`src/rtl/lsu_mem_access.sv`:
```
// Load/store memory-access stage: latches one request, checks it, drives a
// word-addressed memory handshake with byte strobes, and returns the loaded
// word shifted so the addressed byte/halfword lands at bit 0.
module lsu_mem_access #(
  parameter int unsigned TIMEOUT = 16,
  parameter int unsigned ADDR_W  = 32
) (
  input  logic              clk,
  input  logic              rst,
  // request side
  input  logic              reqValid,
  output logic              reqReady,
  input  logic              isStore,
  input  logic [2:0]        funct3,
  input  logic [ADDR_W-1:0] addr,
  input  logic [31:0]       storeData,
  // memory side
  output logic              memReq,
  output logic              memWe,
  output logic [ADDR_W-1:0] memAddr,
  output logic [3:0]        memWstrb,
  output logic [31:0]       memWdata,
  input  logic              memReady,
  input  logic              memRvalid,
  input  logic [31:0]       memRdata,
  // response side
  output logic              rspValid,
  output logic [31:0]       dataMem,
  output logic              fault,
  output logic              busErr
);

  localparam int unsigned CNT_W   = 8;
  localparam int unsigned DATA_W  = 32;
  localparam int unsigned STRB_W  = 4;
  localparam logic [CNT_W-1:0] CNT_LAST = CNT_W'(TIMEOUT - 1);

  typedef enum logic [2:0] {
    S_IDLE   = 3'd0,
    S_CHECK  = 3'd1,
    S_ACCESS = 3'd2,
    S_WAIT   = 3'd3,
    S_RESP   = 3'd4
  } state_t;

  // state and latched request
  state_t              r_state,      w_state_nxt;
  logic                r_is_store,   w_is_store_nxt;
  logic [2:0]          r_funct3,     w_funct3_nxt;
  logic [ADDR_W-1:0]   r_addr,       w_addr_nxt;
  logic [DATA_W-1:0]   r_store_data, w_store_data_nxt;
  logic [CNT_W-1:0]    r_cnt,        w_cnt_nxt;
  logic                r_fault_p,    w_fault_p_nxt;
  logic                r_berr_p,     w_berr_p_nxt;

  // registered outputs
  logic                r_req_ready,  w_req_ready_nxt;
  logic                r_mem_req,    w_mem_req_nxt;
  logic                r_mem_we,     w_mem_we_nxt;
  logic [ADDR_W-1:0]   r_mem_addr,   w_mem_addr_nxt;
  logic [STRB_W-1:0]   r_mem_wstrb,  w_mem_wstrb_nxt;
  logic [DATA_W-1:0]   r_mem_wdata,  w_mem_wdata_nxt;
  logic                r_rsp_valid,  w_rsp_valid_nxt;
  logic [DATA_W-1:0]   r_data_mem,   w_data_mem_nxt;
  logic                r_fault,      w_fault_nxt;
  logic                r_bus_err,    w_bus_err_nxt;

  // decode of the latched request
  logic [1:0]          w_off;
  logic                w_illegal;
  logic                w_misalign;
  logic [STRB_W-1:0]   w_lane_strb;
  logic [DATA_W-1:0]   w_lane_wdata;

  assign w_off = r_addr[1:0];

  // Legality, alignment and store lane placement for the latched request.
  always_comb begin
    w_illegal    = 1'b0;
    w_misalign   = 1'b0;
    w_lane_strb  = 4'b1111;
    w_lane_wdata = r_store_data;

    if (r_is_store) begin
      // stores only have B, H, W
      w_illegal = (r_funct3[2] == 1'b1) || (r_funct3 == 3'b011);
    end else begin
      w_illegal = (r_funct3 == 3'b011) || (r_funct3 == 3'b110) ||
                  (r_funct3 == 3'b111);
    end

    case (r_funct3[1:0])
      2'b01:   w_misalign = w_off[0];
      2'b10:   w_misalign = (w_off != 2'b00);
      default: w_misalign = 1'b0;
    endcase

    case (r_funct3[1:0])
      2'b00: begin
        w_lane_strb  = 4'b0001 << w_off;
        w_lane_wdata = {4{r_store_data[7:0]}};
      end
      2'b01: begin
        w_lane_strb  = 4'b0011 << w_off;
        w_lane_wdata = {2{r_store_data[15:0]}};
      end
      default: begin
        w_lane_strb  = 4'b1111;
        w_lane_wdata = r_store_data;
      end
    endcase
  end

  // Next-state and next-output logic; every register holds unless changed.
  always_comb begin
    w_state_nxt      = r_state;
    w_is_store_nxt   = r_is_store;
    w_funct3_nxt     = r_funct3;
    w_addr_nxt       = r_addr;
    w_store_data_nxt = r_store_data;
    w_cnt_nxt        = r_cnt;
    w_fault_p_nxt    = r_fault_p;
    w_berr_p_nxt     = r_berr_p;
    w_req_ready_nxt  = r_req_ready;
    w_mem_req_nxt    = r_mem_req;
    w_mem_we_nxt     = r_mem_we;
    w_mem_addr_nxt   = r_mem_addr;
    w_mem_wstrb_nxt  = r_mem_wstrb;
    w_mem_wdata_nxt  = r_mem_wdata;
    w_rsp_valid_nxt  = 1'b0;
    w_data_mem_nxt   = r_data_mem;
    w_fault_nxt      = r_fault;
    w_bus_err_nxt    = r_bus_err;

    case (r_state)
      S_IDLE: begin
        if (reqValid) begin
          w_is_store_nxt   = isStore;
          w_funct3_nxt     = funct3;
          w_addr_nxt       = addr;
          w_store_data_nxt = storeData;
          w_req_ready_nxt  = 1'b0;
          w_state_nxt      = S_CHECK;
        end
      end

      S_CHECK: begin
        w_fault_p_nxt = 1'b0;
        w_berr_p_nxt  = 1'b0;
        if (w_illegal || w_misalign) begin
          w_fault_p_nxt = 1'b1;
          w_state_nxt   = S_RESP;
        end else begin
          w_mem_req_nxt   = 1'b1;
          w_mem_we_nxt    = r_is_store;
          w_mem_addr_nxt  = {r_addr[ADDR_W-1:2], 2'b00};
          w_mem_wstrb_nxt = r_is_store ? w_lane_strb : 4'b0000;
          w_mem_wdata_nxt = w_lane_wdata;
          w_cnt_nxt       = '0;
          w_state_nxt     = S_ACCESS;
        end
      end

      S_ACCESS: begin
        // memRvalid is deliberately not looked at here
        if (memReady) begin
          w_mem_req_nxt   = 1'b0;
          w_mem_we_nxt    = 1'b0;
          w_mem_wstrb_nxt = 4'b0000;
          w_cnt_nxt       = r_cnt + CNT_W'(1);
          w_state_nxt     = r_is_store ? S_RESP : S_WAIT;
        end else if (r_cnt == CNT_LAST) begin
          w_mem_req_nxt   = 1'b0;
          w_mem_we_nxt    = 1'b0;
          w_mem_wstrb_nxt = 4'b0000;
          w_berr_p_nxt    = 1'b1;
          w_state_nxt     = S_RESP;
        end else begin
          w_cnt_nxt = r_cnt + CNT_W'(1);
        end
      end

      S_WAIT: begin
        if (memRvalid) begin
          w_data_mem_nxt = memRdata >> {w_off, 3'b000};
          w_state_nxt    = S_RESP;
        end else if (r_cnt == CNT_LAST) begin
          w_berr_p_nxt = 1'b1;
          w_state_nxt  = S_RESP;
        end else begin
          w_cnt_nxt = r_cnt + CNT_W'(1);
        end
      end

      S_RESP: begin
        w_rsp_valid_nxt = 1'b1;
        w_fault_nxt     = r_fault_p;
        w_bus_err_nxt   = r_berr_p;
        w_req_ready_nxt = 1'b1;
        w_state_nxt     = S_IDLE;
      end

      default: begin
        w_mem_req_nxt   = 1'b0;
        w_mem_we_nxt    = 1'b0;
        w_mem_wstrb_nxt = 4'b0000;
        w_req_ready_nxt = 1'b1;
        w_state_nxt     = S_IDLE;
      end
    endcase
  end

  // State, request latch and output registers; reset aborts any access.
  always_ff @(posedge clk or posedge rst) begin
    if (rst) begin
      r_state      <= S_IDLE;
      r_is_store   <= 1'b0;
      r_funct3     <= 3'b000;
      r_addr       <= '0;
      r_store_data <= '0;
      r_cnt        <= '0;
      r_fault_p    <= 1'b0;
      r_berr_p     <= 1'b0;
      r_req_ready  <= 1'b1;
      r_mem_req    <= 1'b0;
      r_mem_we     <= 1'b0;
      r_mem_addr   <= '0;
      r_mem_wstrb  <= 4'b0000;
      r_mem_wdata  <= '0;
      r_rsp_valid  <= 1'b0;
      r_data_mem   <= '0;
      r_fault      <= 1'b0;
      r_bus_err    <= 1'b0;
    end else begin
      r_state      <= w_state_nxt;
      r_is_store   <= w_is_store_nxt;
      r_funct3     <= w_funct3_nxt;
      r_addr       <= w_addr_nxt;
      r_store_data <= w_store_data_nxt;
      r_cnt        <= w_cnt_nxt;
      r_fault_p    <= w_fault_p_nxt;
      r_berr_p     <= w_berr_p_nxt;
      r_req_ready  <= w_req_ready_nxt;
      r_mem_req    <= w_mem_req_nxt;
      r_mem_we     <= w_mem_we_nxt;
      r_mem_addr   <= w_mem_addr_nxt;
      r_mem_wstrb  <= w_mem_wstrb_nxt;
      r_mem_wdata  <= w_mem_wdata_nxt;
      r_rsp_valid  <= w_rsp_valid_nxt;
      r_data_mem   <= w_data_mem_nxt;
      r_fault      <= w_fault_nxt;
      r_bus_err    <= w_bus_err_nxt;
    end
  end

  assign reqReady = r_req_ready;
  assign memReq   = r_mem_req;
  assign memWe    = r_mem_we;
  assign memAddr  = r_mem_addr;
  assign memWstrb = r_mem_wstrb;
  assign memWdata = r_mem_wdata;
  assign rspValid = r_rsp_valid;
  assign dataMem  = r_data_mem;
  assign fault    = r_fault;
  assign busErr   = r_bus_err;

endmodule

```
`config.mk`:
```
export PLATFORM = ihp-sg13g2
export DESIGN_NAME = lsu_mem_access
export DESIGN_NICKNAME = d
export VERILOG_FILES = /design/src/rtl/lsu_mem_access.sv
export SDC_FILE = /design/constraint.sdc
export NUM_CORES = 1
export LEC_CHECK = 0
export BUFFER_PORTS_ARGS = -buffer_cell sg13g2_buf_2
export CAP_MARGIN = 40
export CORE_MARGIN = 20
export CORE_UTILIZATION = 54
export CTS_CLUSTER_DIAMETER = 50
export DETAILED_ROUTE_END_ITERATION = 10
export HOLD_SLACK_MARGIN = 0.05
export PLACE_DENSITY = 0.82
export SYNTH_ARGS = -nofsm -noshare
export SYNTH_HDL_FRONTEND = slang
export SYNTH_SLANG_ARGS = --single-unit
```
`constraint.sdc`:
```
create_clock -name clk -period 4.64 [get_ports clk]
set_clock_uncertainty 0.15 [all_clocks]
set_input_delay 0.696 -clock clk [delete_from_list [all_inputs] [get_ports clk]]
set_output_delay 0.696 -clock clk [all_outputs]
set_load 0.005 [all_outputs]
```
==> impl_metrics.py, run 1 <==
metrics = {
    "worst_setup_path": {
        "crit_path_start_kind": "flop",
        "cell_repeated_most_along_the_worst_path": "buf_1",
        "master_of_the_slowest_instance_on_the_critical_path": "nand3b_1",
        "cp-end-kind": "flop",
        "delay_contributed_by_the_slowest_stage_of_the_critical_path_ps": 360,
        "worst-endpoint-arrival_ps": 2140,
        "worst-r2r-setup-slack_ps": 2600,
        "worstPathRequired_ps": 4730,
        "critical_path_buf_inv_count": 4,
        "timing.critical_path.max_delay_family": "buffers and inverters",
        "crit_fanout": 8,
        "timing.setup.critical_path_class": "reg -> reg",
        "path_cells": "buf_1, nor2_1, nand3b_1, buf_1, buf_1, buf_1, mux2_1",
    },
    "job": {
        "drv_cap": 0,
    },
    "power_and_ir_drop": {
        "share_comb_of_total_power": 0.240,
        "sequential_share_of_power": 0.525,
        "power.density_cell_area_mw_per_mm2": 352.0,
        "internal-power_mw": 5.002,
        "worst_ir_drop_vdd_mv": 3.428,
        "netSwitchingPower_mw": 1.456,
        "clock_power_share": 0.234,
        "p_sw_frac": 0.2255,
        "leakagePower_nw": 686.8,
    },
    "cts": {
        "cts.reportedPaths.clkPinSlew_ps": 30,
        "cts_resized": 0,
        "tritoncts_num_sinks": 185,
        "clk_root_buffer_cell": "buf_8",
        "tritoncts": "built",
        "cts-buffers-inserted": 49,
        "htree_levels": 5,
        "insertion_delay_ps": 370,
        "cts_buffer_depth": 3,
        "post_cts.repair.setup_buffers": 0,
        "post_cts_hold_buffer_count": 0,
    },
    "cells_and_area": {
        "areaGrowthSynthToFinish_pct": 23.12,
        "fillCellCount": 1191,
        "design.final.nets": 1067,
        "antennaDiodeCount": 0,
        "layout-drive-gt1-share": 0.2751,
        "final_cell_count_no_fill": 967,
    },
    "die": {
        "initial_utilization": 0.5537,
        "tapcell.inserted": 0,
        "die_width_um": 206.1,
        "chipHeight_um": 206.1,
        "pin_count": 211,
        "fp.coreArea_mm2": 0.02692,
        "num_rows": 43,
        "design.die.area_mm2": 0.04249,
    },
    "route": {
        "metal3_wirelength_um": 13480,
        "wl_metal4_um": 847,
        "detail_route.wirelength_um": 29790,
        "drt-metal2-wl_um": 15460,
        "ant_nets": 0,
        "drt_iter0_drc": 242,
        "drcViolationCount": 0,
        "wire_per_inst_um": 30.80,
        "drtPass1Iterations": 4,
        "routed-via-count": 5912,
        "viasPerCell": 6.114,
    },
    "sta": {
        "drv_fanout": 1,
        "setup-violations-final": 0,
        "slew-limit-headroom": 0.7768,
        "drv_slew": 0,
        "post-route-period-util": 0.4401,
        "hold_viol_final": 0,
        "finalCriticalPeriod_ps": 2042,
        "worstMarginPinSlew_ps": 559.7,
        "fin_setup_tns_ps": 0,
        "rsz_0062_raised_after_global_routing": "no",
        "max_clock_freq_mhz": 489.7,
    },
    "synthesis": {
        "post_synth_xor_area_fraction": 0.0009740,
        "yosys_warnings": 1,
        "yosysSeqAreaShare": 0.6081,
        "postSynth.topFlopCell": "dfrbpq_1",
        "synthSimpleGateAreaFrac": 0.09119,
        "cells_after_synthesis": 673,
        "dominant_combinational_cell_family_by_area_after_synthesis": "multiplexers",
        "syn_area_mm2": 0.01490,
        "compound_cell_area_share_of_the_yosys_netlist": 0.07838,
        "multiplexer_area_fraction_after_synthesis": 0.1790,
        "post_synth_num_cell_types": 32,
        "synth_area_per_cell_um2": 22.14,
        "synth_seq_cells": 185,
    },
    "place": {
        "number_of_placed_cells_counting_well_taps": 911,
        "gp_congestion": 0.5532,
        "portBuffers": 208,
        "hpwlAfterDp_um": 23420,
    },
    "grt": {
        "overflow": 0,
        "grt_start_max_net_pins": 17,
        "grt_first_pass_wirelength_um": 44320,
        "grt_antenna_before_repair": 0,
        "first_global_vias": 6262,
        "groute.usage.overall": 0.09216,
    },
    "run_status": {
        "violated_checks": "max-fanout violations",
        "outcome": "complete, but fails checks",
    },
    "hold_path": {
        "worstHoldPathType": "reg -> reg",
    },
}
[final cells by class]
class | instances | area (µm²) | area share
inverter | 11 | 59.88 | 0.003263
timing repair buffer | 287 | 2460 | 0.1341
tie | 2 | 14.52 | 0.0007911
clock buffer | 49 | 1504 | 0.08197
clock inverter | 7 | 38.10 | 0.002077
sequential | 185 | 9063 | 0.4939
multi-input combinational | 426 | 5209 | 0.2839
[power by group through the flow]
stage | clock network (mW) | registers [mW] | logic [mW]
6_report | 1.51 | 3.39 | 1.55
5_1_grt | 1.59 | 3.46 | 1.70
3_5_place_dp | 0 | 3.41 | 1.55
2_1_floorplan | 0 | 3.34 | 1.09
3_3_place_gp | 0 | 3.41 | 1.52
4_1_cts | 1.53 | 3.40 | 1.57
[path summary, 6_finish.rpt]
kind	depth (start not counted)	to	startpoint
setup / recovery	7	r_store_data[4]	r_state[0]
hold / removal	2	dataMem[10]	dataMem[10]
setup reg to reg	7	r_store_data[4]	r_state[0]
hold reg to reg	2	dataMem[10]	dataMem[10]
max in group asynchronous	6	dataMem[7]	rst
min in group asynchronous	2	r_addr[12]	rst
[cells in the mapped netlist (all sizes together), types with 11 or more instances]
library cell    n  area [µm²]
mux2          147        2667
nand2          66       493.5
o21ai          62       562.5
dfrbpq        185        9063
inv            11       59.88
buf            50       564.3
nor3           12       116.1
a21oi          36       326.6
nor2           19       141.5
nand2b         16       145.2
nor2b          21       197.8
[worst register-to-register path: stages, from the launching register on]
cell	delay (ps)
dfrbpq_1	170
buf_1	130
nor2_1	160
nand3b_1	360
buf_1	300
buf_1	240
buf_1	230
mux2_1	180
[metal layers]
metal,part of all wire,global-route usage,vias up
Metal5,0,0,-
Metal4,0.028,0,0
Metal3,0.45,0.1489,98
Metal2,0.52,0.2285,2734
Metal1,-,-,3080
[flip-flops by register name, summed over array words and instances, names as in the netlist, 3 cells and up]
name          count
dataMem          32
r_addr           32
r_store_data     32
memWdata         32
r_cnt             8
memAddr          30
r_state           3
r_funct3          3
memWstrb          4
[through the flow]
step                utilization  hold WS (ps)  area (µm²)  setup WS [ps]  power [mW]
floorplan                     -         111.3       14910          445.9       4.428
global placement         0.6244         122.7       16810           2406       4.928
detailed placement       0.6244         126.7       16810           2367       4.965
CTS                      0.6817         134.5       18350           2577       6.498
global route             0.6817         146.7       18350           2460       6.749
finish                   0.6817         132.8       18350           2598       6.459
[layout by cell type (no fill, tap or decap), drive strengths merged, types with 3 or more instances in the layout]
master / netlist / routed
a21o: 10 / 10
a21oi: 36 / 36
a221oi: 3 / 3
a22oi: 10 / 10
and2: 4 / 4
and3: 4 / 4
buf: 50 / 336
dfrbpq: 185 / 185
inv: 11 / 18
mux2: 147 / 147
nand2: 66 / 66
nand2b: 16 / 16
nand3: 6 / 6
nand3b: 3 / 3
nor2: 19 / 19
nor2b: 21 / 21
nor3: 12 / 12
o21ai: 62 / 62
[kinds of logic after synthesis]
logic type,Yosys count
flops,185
other cells,1
xor+xnor,1
compound gates,121
buf+inv,61
mux,147
simple gates,157
Power figures use the tool's default switching activity.
==> run 2: changes to the inputs <==
--- a/config.mk
+++ b/config.mk
@@ -5,14 +5,15 @@
 export SDC_FILE = /design/constraint.sdc
 export NUM_CORES = 1
 export LEC_CHECK = 0
+export ABC_AREA = 1
 export BUFFER_PORTS_ARGS = -buffer_cell sg13g2_buf_2
 export CAP_MARGIN = 40
 export CORE_MARGIN = 20
-export CORE_UTILIZATION = 54
+export CORE_UTILIZATION = 49
 export CTS_CLUSTER_DIAMETER = 50
 export DETAILED_ROUTE_END_ITERATION = 10
 export HOLD_SLACK_MARGIN = 0.05
-export PLACE_DENSITY = 0.82
+export PLACE_DENSITY = 0.78
 export SYNTH_ARGS = -nofsm -noshare
 export SYNTH_HDL_FRONTEND = slang
 export SYNTH_SLANG_ARGS = --single-unit
==> constraint.sdc (replaced) <==
create_clock -name clk -period 1.7 [get_ports clk]
set_clock_uncertainty 0.15 [all_clocks]
set_input_delay 0.255 -clock clk [delete_from_list [all_inputs] [get_ports clk]]
set_output_delay 0.255 -clock clk [all_outputs]
set_load 0.005 [all_outputs]
==> run 2 against run 1 <==
Compared with the run above:
- the run still ends with max-fanout violations unresolved
- die area up 11%
- register-to-register slack worse by 2500 ps
- critical path type unchanged
- clock power increased to 2.7 times the previous value
- final cell count increased by 28%
- combinational power increased to 3.3 times the previous value
- synthesized area grew 3.5%
==> impl_metrics.py, run 2 <==
metrics = {
    "run_status": {
        "outcome": "complete, but fails checks",
        "violated_checks": "max-fanout violations",
    },
    "die": {
        "fp.coreArea_mm2": 0.03080,
        "design.die.area_mm2": 0.04728,
        "num_rows": 46,
        "chipHeight_um": 217.5,
        "die_width_um": 217.5,
        "tapcell.inserted": 0,
        "pin_count": 211,
        "initial_utilization": 0.5010,
    },
    "cts": {
        "tritoncts": "built",
        "clk_root_buffer_cell": "buf_8",
        "tritoncts_num_sinks": 185,
        "cts_buffer_depth": 3,
        "htree_levels": 5,
        "cts.reportedPaths.clkPinSlew_ps": 30,
        "insertion_delay_ps": 370,
        "cts-buffers-inserted": 49,
    },
    "synthesis": {
        "count_leader_synth": "dfrbpq_1",
        "post_synth_num_cell_types": 30,
        "postSynth.topFlopCell": "dfrbpq_1",
        "synth_seq_cells": 185,
        "synth_largest_type_area_fraction": 0.5874,
        "cells_after_synthesis": 809,
        "syn_area_mm2": 0.01543,
        "synth_area_per_cell_um2": 19.07,
        "yosysSeqAreaShare": 0.5874,
        "yosys_warnings": 1,
        "synth_top_cells_by_area": "dfrbpq_1 59%, mux2_1 10%, a21oi_1 5.2%",
        "synth_common_cells": "185 x dfrbpq_1, 102 x nor2_1, 88 x a21oi_1",
        "yosys.area.top_type": "dfrbpq_1",
    },
    "cells_and_area": {
        "final_common_cell": "buf_2",
        "antennaDiodeCount": 0,
        "layout-drive-gt1-share": 0.2720,
        "most-common-layout-cells": "223 x buf_2, 184 x dfrbpq_1, 101 x nor2_1, 95 x dlygate4sd3_1, 91 x buf_1",
        "post-route-cell-area_mm2": 0.02071,
        "fillCellCount": 1353,
        "areaGrowthSynthToFinish_pct": 34.20,
        "design.final.nets": 1339,
    },
    "sta": {
        "fin_setup_tns_ps": 0,
        "max_clock_freq_mhz": 626.6,
        "hold_viol_final": 0,
        "worstMarginPinSlew_ps": 373.8,
        "drv_slew": 0,
        "rsz_0062_raised_after_global_routing": "no",
        "finalCriticalPeriod_ps": 1596,
        "slew-limit-headroom": 0.8509,
        "setup-violations-final": 0,
        "post-route-period-util": 0.9388,
        "drv_fanout": 1,
    },
    "worst_setup_path": {
        "timing.rr.end": "r_state[1]",
        "crit_path_start_kind": "flop",
        "worst-r2r-cell-count": 7,
        "cp-endpoint": "r_state[1]",
        "timing.setup.critical_path_class": "reg -> reg",
        "worstPathRequired_ps": 1800,
        "startpoint_of_the_lowest_slack_register_to_register_path": "r_cnt[1]",
        "crit_fanout": 8,
        "cp-end-kind": "flop",
        "worst-endpoint-arrival_ps": 1700,
        "worst-r2r-setup-slack_ps": 100,
        "critPathLaunch": "r_cnt[1]",
    },
    "place": {
        "detailed_place.area_mm2": 0.01755,
        "portBuffers": 208,
        "gp_congestion": 0.5995,
        "hpwlAfterDp_um": 25310,
    },
    "grt": {
        "groute.usage.overall": 0.09730,
        "overflow": 0,
        "grt_start_max_net_pins": 17,
        "first_global_vias": 7244,
        "grt_antenna_before_repair": 0,
        "grt_first_pass_wirelength_um": 52440,
    },
    "route": {
        "detail_route.wirelength_um": 34980,
        "viasPerCell": 5.691,
        "ant_nets": 0,
        "drt_iter0_drc": 341,
        "topRoutingLayerUsed": "Metal5",
        "drt-metal2-wl_um": 18340,
        "drtPass1Iterations": 4,
        "drcViolationCount": 0,
        "routed-via-count": 7051,
        "wl_metal4_um": 792,
        "wire_per_inst_um": 28.23,
        "metal3_wirelength_um": 15800,
    },
    "power_and_ir_drop": {
        "power.density_cell_area_mw_per_mm2": 912.1,
        "leakagePower_nw": 826.5,
        "worst_ir_drop_vdd_mv": 8.992,
        "fin_total_pwr_mw": 18.89,
    },
    "hold_path": {
        "min-delay-start": "memRdata[3]",
        "worstHoldPathType": "in -> reg",
    },
    "job": {
        "drv_cap": 0,
    },
}
-- run 2: cell types whose count changed after synthesis, moves of 9 or more --
cell / previous run / this run
a21oi_1: 36 / 88
nand2_2: 4 / 21
a21oi_2: 0 / 17
nor2_1: 18 / 102
nor3_1: 11 / 1
a21o_1: 10 / 0
buf_4: 12 / 2
inv_1: 11 / 75
nor2b_1: 19 / 1
nand3_1: 6 / 23
mux2_1: 147 / 86
a22oi_1: 10 / 1
-- run 2: critical path, cell delays in order (launching register included) --
cell,delay (ps)
dfrbpq_1,230
nand2_2,80
nor3_2,160
nand2_2,90
buf_2,130
a22oi_1,120
nand3_1,110
dlygate4sd3_1,410
-- run 2: metrics by stage --
stage                     setup WS, ps  hold slack, ps  std cells  utilization
after global placement           268.6           128.4       1083       0.5699
after global routing             21.83           64.41       1239       0.6723
after detailed placement         250.9           131.4       1083       0.5699
final                            104.0           84.77       1239       0.6723
after CTS                        89.25           50.42       1234       0.6704
after floorplan                  276.6           118.8        810            -
-- run 2: repair_timing --
action / 4_1_cts / 5_1_grt
endpoints found under the hold margin: 100 / 0
hold buffers: 95 / 0
setup buffers: 0 / 5
resized for setup: 0 / 3
setup endpoints to repair: 0 / 1
-- run 2: cell type report --
class | instances | area (µm²) | area share
Sequential cell | 185 | 9065 | 0.4378
Timing Repair Buffer | 419 | 4453 | 0.2150
Tie cell | 2 | 14.52 | 0.0007010
Clock buffer | 49 | 1504 | 0.07264
Multi-Input combinational cell | 498 | 5178 | 0.2501
Inverter | 79 | 453.6 | 0.02191
Clock inverter | 7 | 38.10 | 0.001840
-- run 2: layer usage --
| layer | global-route usage | vias to the layer above |
|---|---|---|
| Metal2 | 0.2398 | 3216 |
| Metal5 | 0 | - |
| Metal3 | 0.1574 | 163 |
| Metal4 | 0.001206 | 9 |
| Metal1 | - | 3663 |
-- run 2: where the power goes --
group	switching (mW)	internal, mW
clock network	1.33	2.80
logic	2.57	2.54
registers	0.859	8.78
-- run 2: cells by family after synthesis --
| logic type | after synthesis | synth area share |
|---|---|---|
| compound gates | 173 | 0.1078 |
| xor+xnor | 1 | 0.0009407 |
| buf+inv | 125 | 0.07679 |
| flops | 185 | 0.5874 |
| mux | 86 | 0.1011 |
| other cells | 1 | 0.0004704 |
| simple gates | 238 | 0.1255 |
-- run 2: how the worst min path moves through the flow --
stage	end	depth (start not counted)
after floorplan	r_store_data[16]	2
after global placement	memWstrb[3]	2
after detailed placement	memWstrb[3]	2
after CTS	dataMem[7]	5
after global routing	dataMem[7]	5
final	dataMem[3]	5
==> run 3: changes to the inputs <==
--- a/config.mk
+++ b/config.mk
@@ -14,6 +14,7 @@
 export DETAILED_ROUTE_END_ITERATION = 10
 export HOLD_SLACK_MARGIN = 0.05
 export PLACE_DENSITY = 0.78
+export SETUP_SLACK_MARGIN = 0.2
 export SYNTH_ARGS = -nofsm -noshare
 export SYNTH_HDL_FRONTEND = slang
 export SYNTH_SLANG_ARGS = --single-unit
==> run 3 against run 2 <==
Compared with the run above:
- the run still ends with max-fanout violations unresolved
- critical path depth unchanged
- combinational power about the same
- global-route usage about the same
- via count down 0.17%
- clock power about the same
- critical path type unchanged
- largest cell class unchanged
==> impl_metrics.py, run 3 (synthesis gave the netlist of run 2 again) <==
metrics = {
    "power_and_ir_drop": {
        "power.density_cell_area_mw_per_mm2": 912.3,
        "sequential_share_of_power": 0.511,
        "clock_power_share": 0.219,
        "internal-power_mw": 14.10,
        "leakagePower_nw": 828.4,
        "share_comb_of_total_power": 0.270,
        "netSwitchingPower_mw": 4.748,
        "fin_total_pwr_mw": 18.85,
        "p_sw_frac": 0.2518,
        "worst_ir_drop_vdd_mv": 8.983,
    },
    "cts": {
        "htree_levels": 5,
        "cts-buffers-inserted": 49,
        "insertion_delay_ps": 370,
        "tritoncts_num_sinks": 185,
        "tritoncts": "built",
        "cts_buffer_depth": 3,
        "cts.reportedPaths.clkPinSlew_ps": 30,
        "clk_root_buffer_cell": "buf_8",
    },
    "cells_and_area": {
        "final_common_cell": "buf_2",
        "most-common-layout-cells": "227 x buf_2, 185 x dfrbpq_1, 101 x nor2_1, 94 x dlygate4sd3_1, 88 x a21oi_1",
        "areaGrowthSynthToFinish_pct": 33.94,
        "finish.utilization": 0.6710,
        "design.final.nets": 1334,
        "layout-drive-gt1-share": 0.2755,
        "antennaDiodeCount": 0,
    },
    "place": {
        "gp_congestion": 0.5995,
        "hpwlAfterDp_um": 25310,
        "portBuffers": 208,
    },
    "worst_setup_path": {
        "critPathLaunch": "r_state[1]",
        "crit_fanout": 7,
        "crit_path_start_kind": "flop",
        "worst-r2r-cell-count": 7,
        "timing.rr.end": "r_store_data[10]",
        "delay_contributed_by_the_slowest_stage_of_the_critical_path_ps": 380,
        "cp-end-kind": "flop",
        "cp-endpoint": "r_store_data[10]",
        "startpoint_of_the_lowest_slack_register_to_register_path": "r_state[1]",
        "master_of_the_slowest_instance_on_the_critical_path": "dlygate4sd3_1",
        "worstPathRequired_ps": 1800,
        "worst-endpoint-arrival_ps": 1550,
        "timing.setup.critical_path_class": "reg -> reg",
        "worst-r2r-setup-slack_ps": 250,
        "path_cells": "nor2_2, nand3_1, buf_8, buf_1, nor2_1, a21oi_1, dlygate4sd3_1",
    },
    "sta": {
        "max_clock_freq_mhz": 688.2,
        "drv_slew": 0,
        "rsz_0062_raised_after_global_routing": "yes",
        "slew-limit-headroom": 0.8444,
        "setup-violations-final": 0,
        "drv_fanout": 1,
        "worstMarginPinSlew_ps": 390.3,
        "finalCriticalPeriod_ps": 1453,
        "post-route-period-util": 0.8548,
        "hold_viol_final": 0,
        "fin_setup_tns_ps": 0,
    },
    "hold_path": {
        "worstHoldPathType": "in -> reg",
    },
    "route": {
        "ant_nets": 0,
        "detail_route.wirelength_um": 34890,
        "drt_iter0_drc": 330,
        "drcViolationCount": 0,
        "viasPerCell": 5.704,
        "drtPass1Iterations": 4,
        "routed-via-count": 7039,
        "wire_per_inst_um": 28.27,
    },
    "die": {
        "num_rows": 46,
        "pin_count": 211,
        "tapcell.inserted": 0,
        "die_width_um": 217.5,
        "design.die.area_mm2": 0.04728,
        "initial_utilization": 0.5010,
        "chipHeight_um": 217.5,
        "fp.coreArea_mm2": 0.03080,
    },
    "grt": {
        "first_global_vias": 7241,
        "groute.usage.overall": 0.09718,
        "overflow": 0,
        "grt_antenna_before_repair": 0,
        "grt_start_max_net_pins": 17,
        "grt_first_pass_wirelength_um": 52390,
    },
    "run_status": {
        "outcome": "complete, but fails checks",
        "violated_checks": "max-fanout violations",
    },
    "job": {
        "drv_cap": 0,
    },
}
run 3: cell count changes in the layout (fill, tap and decap cells not counted), sizes merged:
cell / delta
buf: -4
dlygate4sd3: -1
run 3: how the worst min path moves through the flow:
stage | to | cells after the start | from | slack (ps)
5_1_grt | dataMem[7] | 5 | memRdata[15] | 60
3_5_place_dp | memWstrb[3] | 2 | memWstrb[3] | 130
6_report | dataMem[7] | 5 | memRdata[15] | 80
4_1_cts | dataMem[7] | 5 | memRdata[15] | 50
3_3_place_gp | memWstrb[3] | 2 | memWstrb[3] | 130
2_1_floorplan | r_store_data[16] | 2 | r_store_data[16] | 120
run 3: critical path, delay by kind of cell, from the launching register on:
family / cells / cell delay, ps
and+or+nand+nor: 3 / 320
buffers and inverters: 3 / 600
DFF: 1 / 220
AOI/OAI and AO/OA: 1 / 40
run 3: what timing repair did:
action,4_1_cts,5_1_grt
endpoints found under the setup margin,0,49
hold buffers,94,0
setup buffers,0,1
gates resized for setup,0,6
hold endpoints to repair,100,0
run 3: per-layer routing:
layer	global-route usage	wire length, µm	up-vias
Metal5	0	30	-
Metal4	0.001206	914	5
Metal2	0.2393	18110	3216
Metal3	0.1574	15830	167
Metal1	-	-	3651
run 3: layout make-up:
cell class | instances | area [µm²]
Sequential cell | 185 | 9063
Timing Repair Buffer | 414 | 4414
Fill cell | 1356 | 10130
Clock inverter | 7 | 38.10
Multi-Input combinational cell | 498 | 5178
Tie cell | 2 | 14.52
Inverter | 79 | 453.6
Clock buffer | 49 | 1504
run 3: stage by stage:
stage | hold slack (ps) | cells | setup slack (ps) | cell area (µm²)
floorplan | 118.8 | 810 | 276.6 | 15440
global placement | 128.4 | 1083 | 268.6 | 17550
detailed placement | 131.4 | 1083 | 250.9 | 17550
CTS | 50.42 | 1233 | 209.2 | 20630
global route | 64.41 | 1234 | 146.5 | 20670
finish | 81.67 | 1234 | 246.8 | 20670
run 3: power by group through the flow:
stage	combinational [mW]	sequential, mW	clock [mW]
CTS	5.02	9.64	4.18
finish	5.08	9.64	4.13
global route	5.60	9.82	4.36
detailed placement	4.84	9.67	0
floorplan	3.23	9.40	0
global placement	4.74	9.64	0
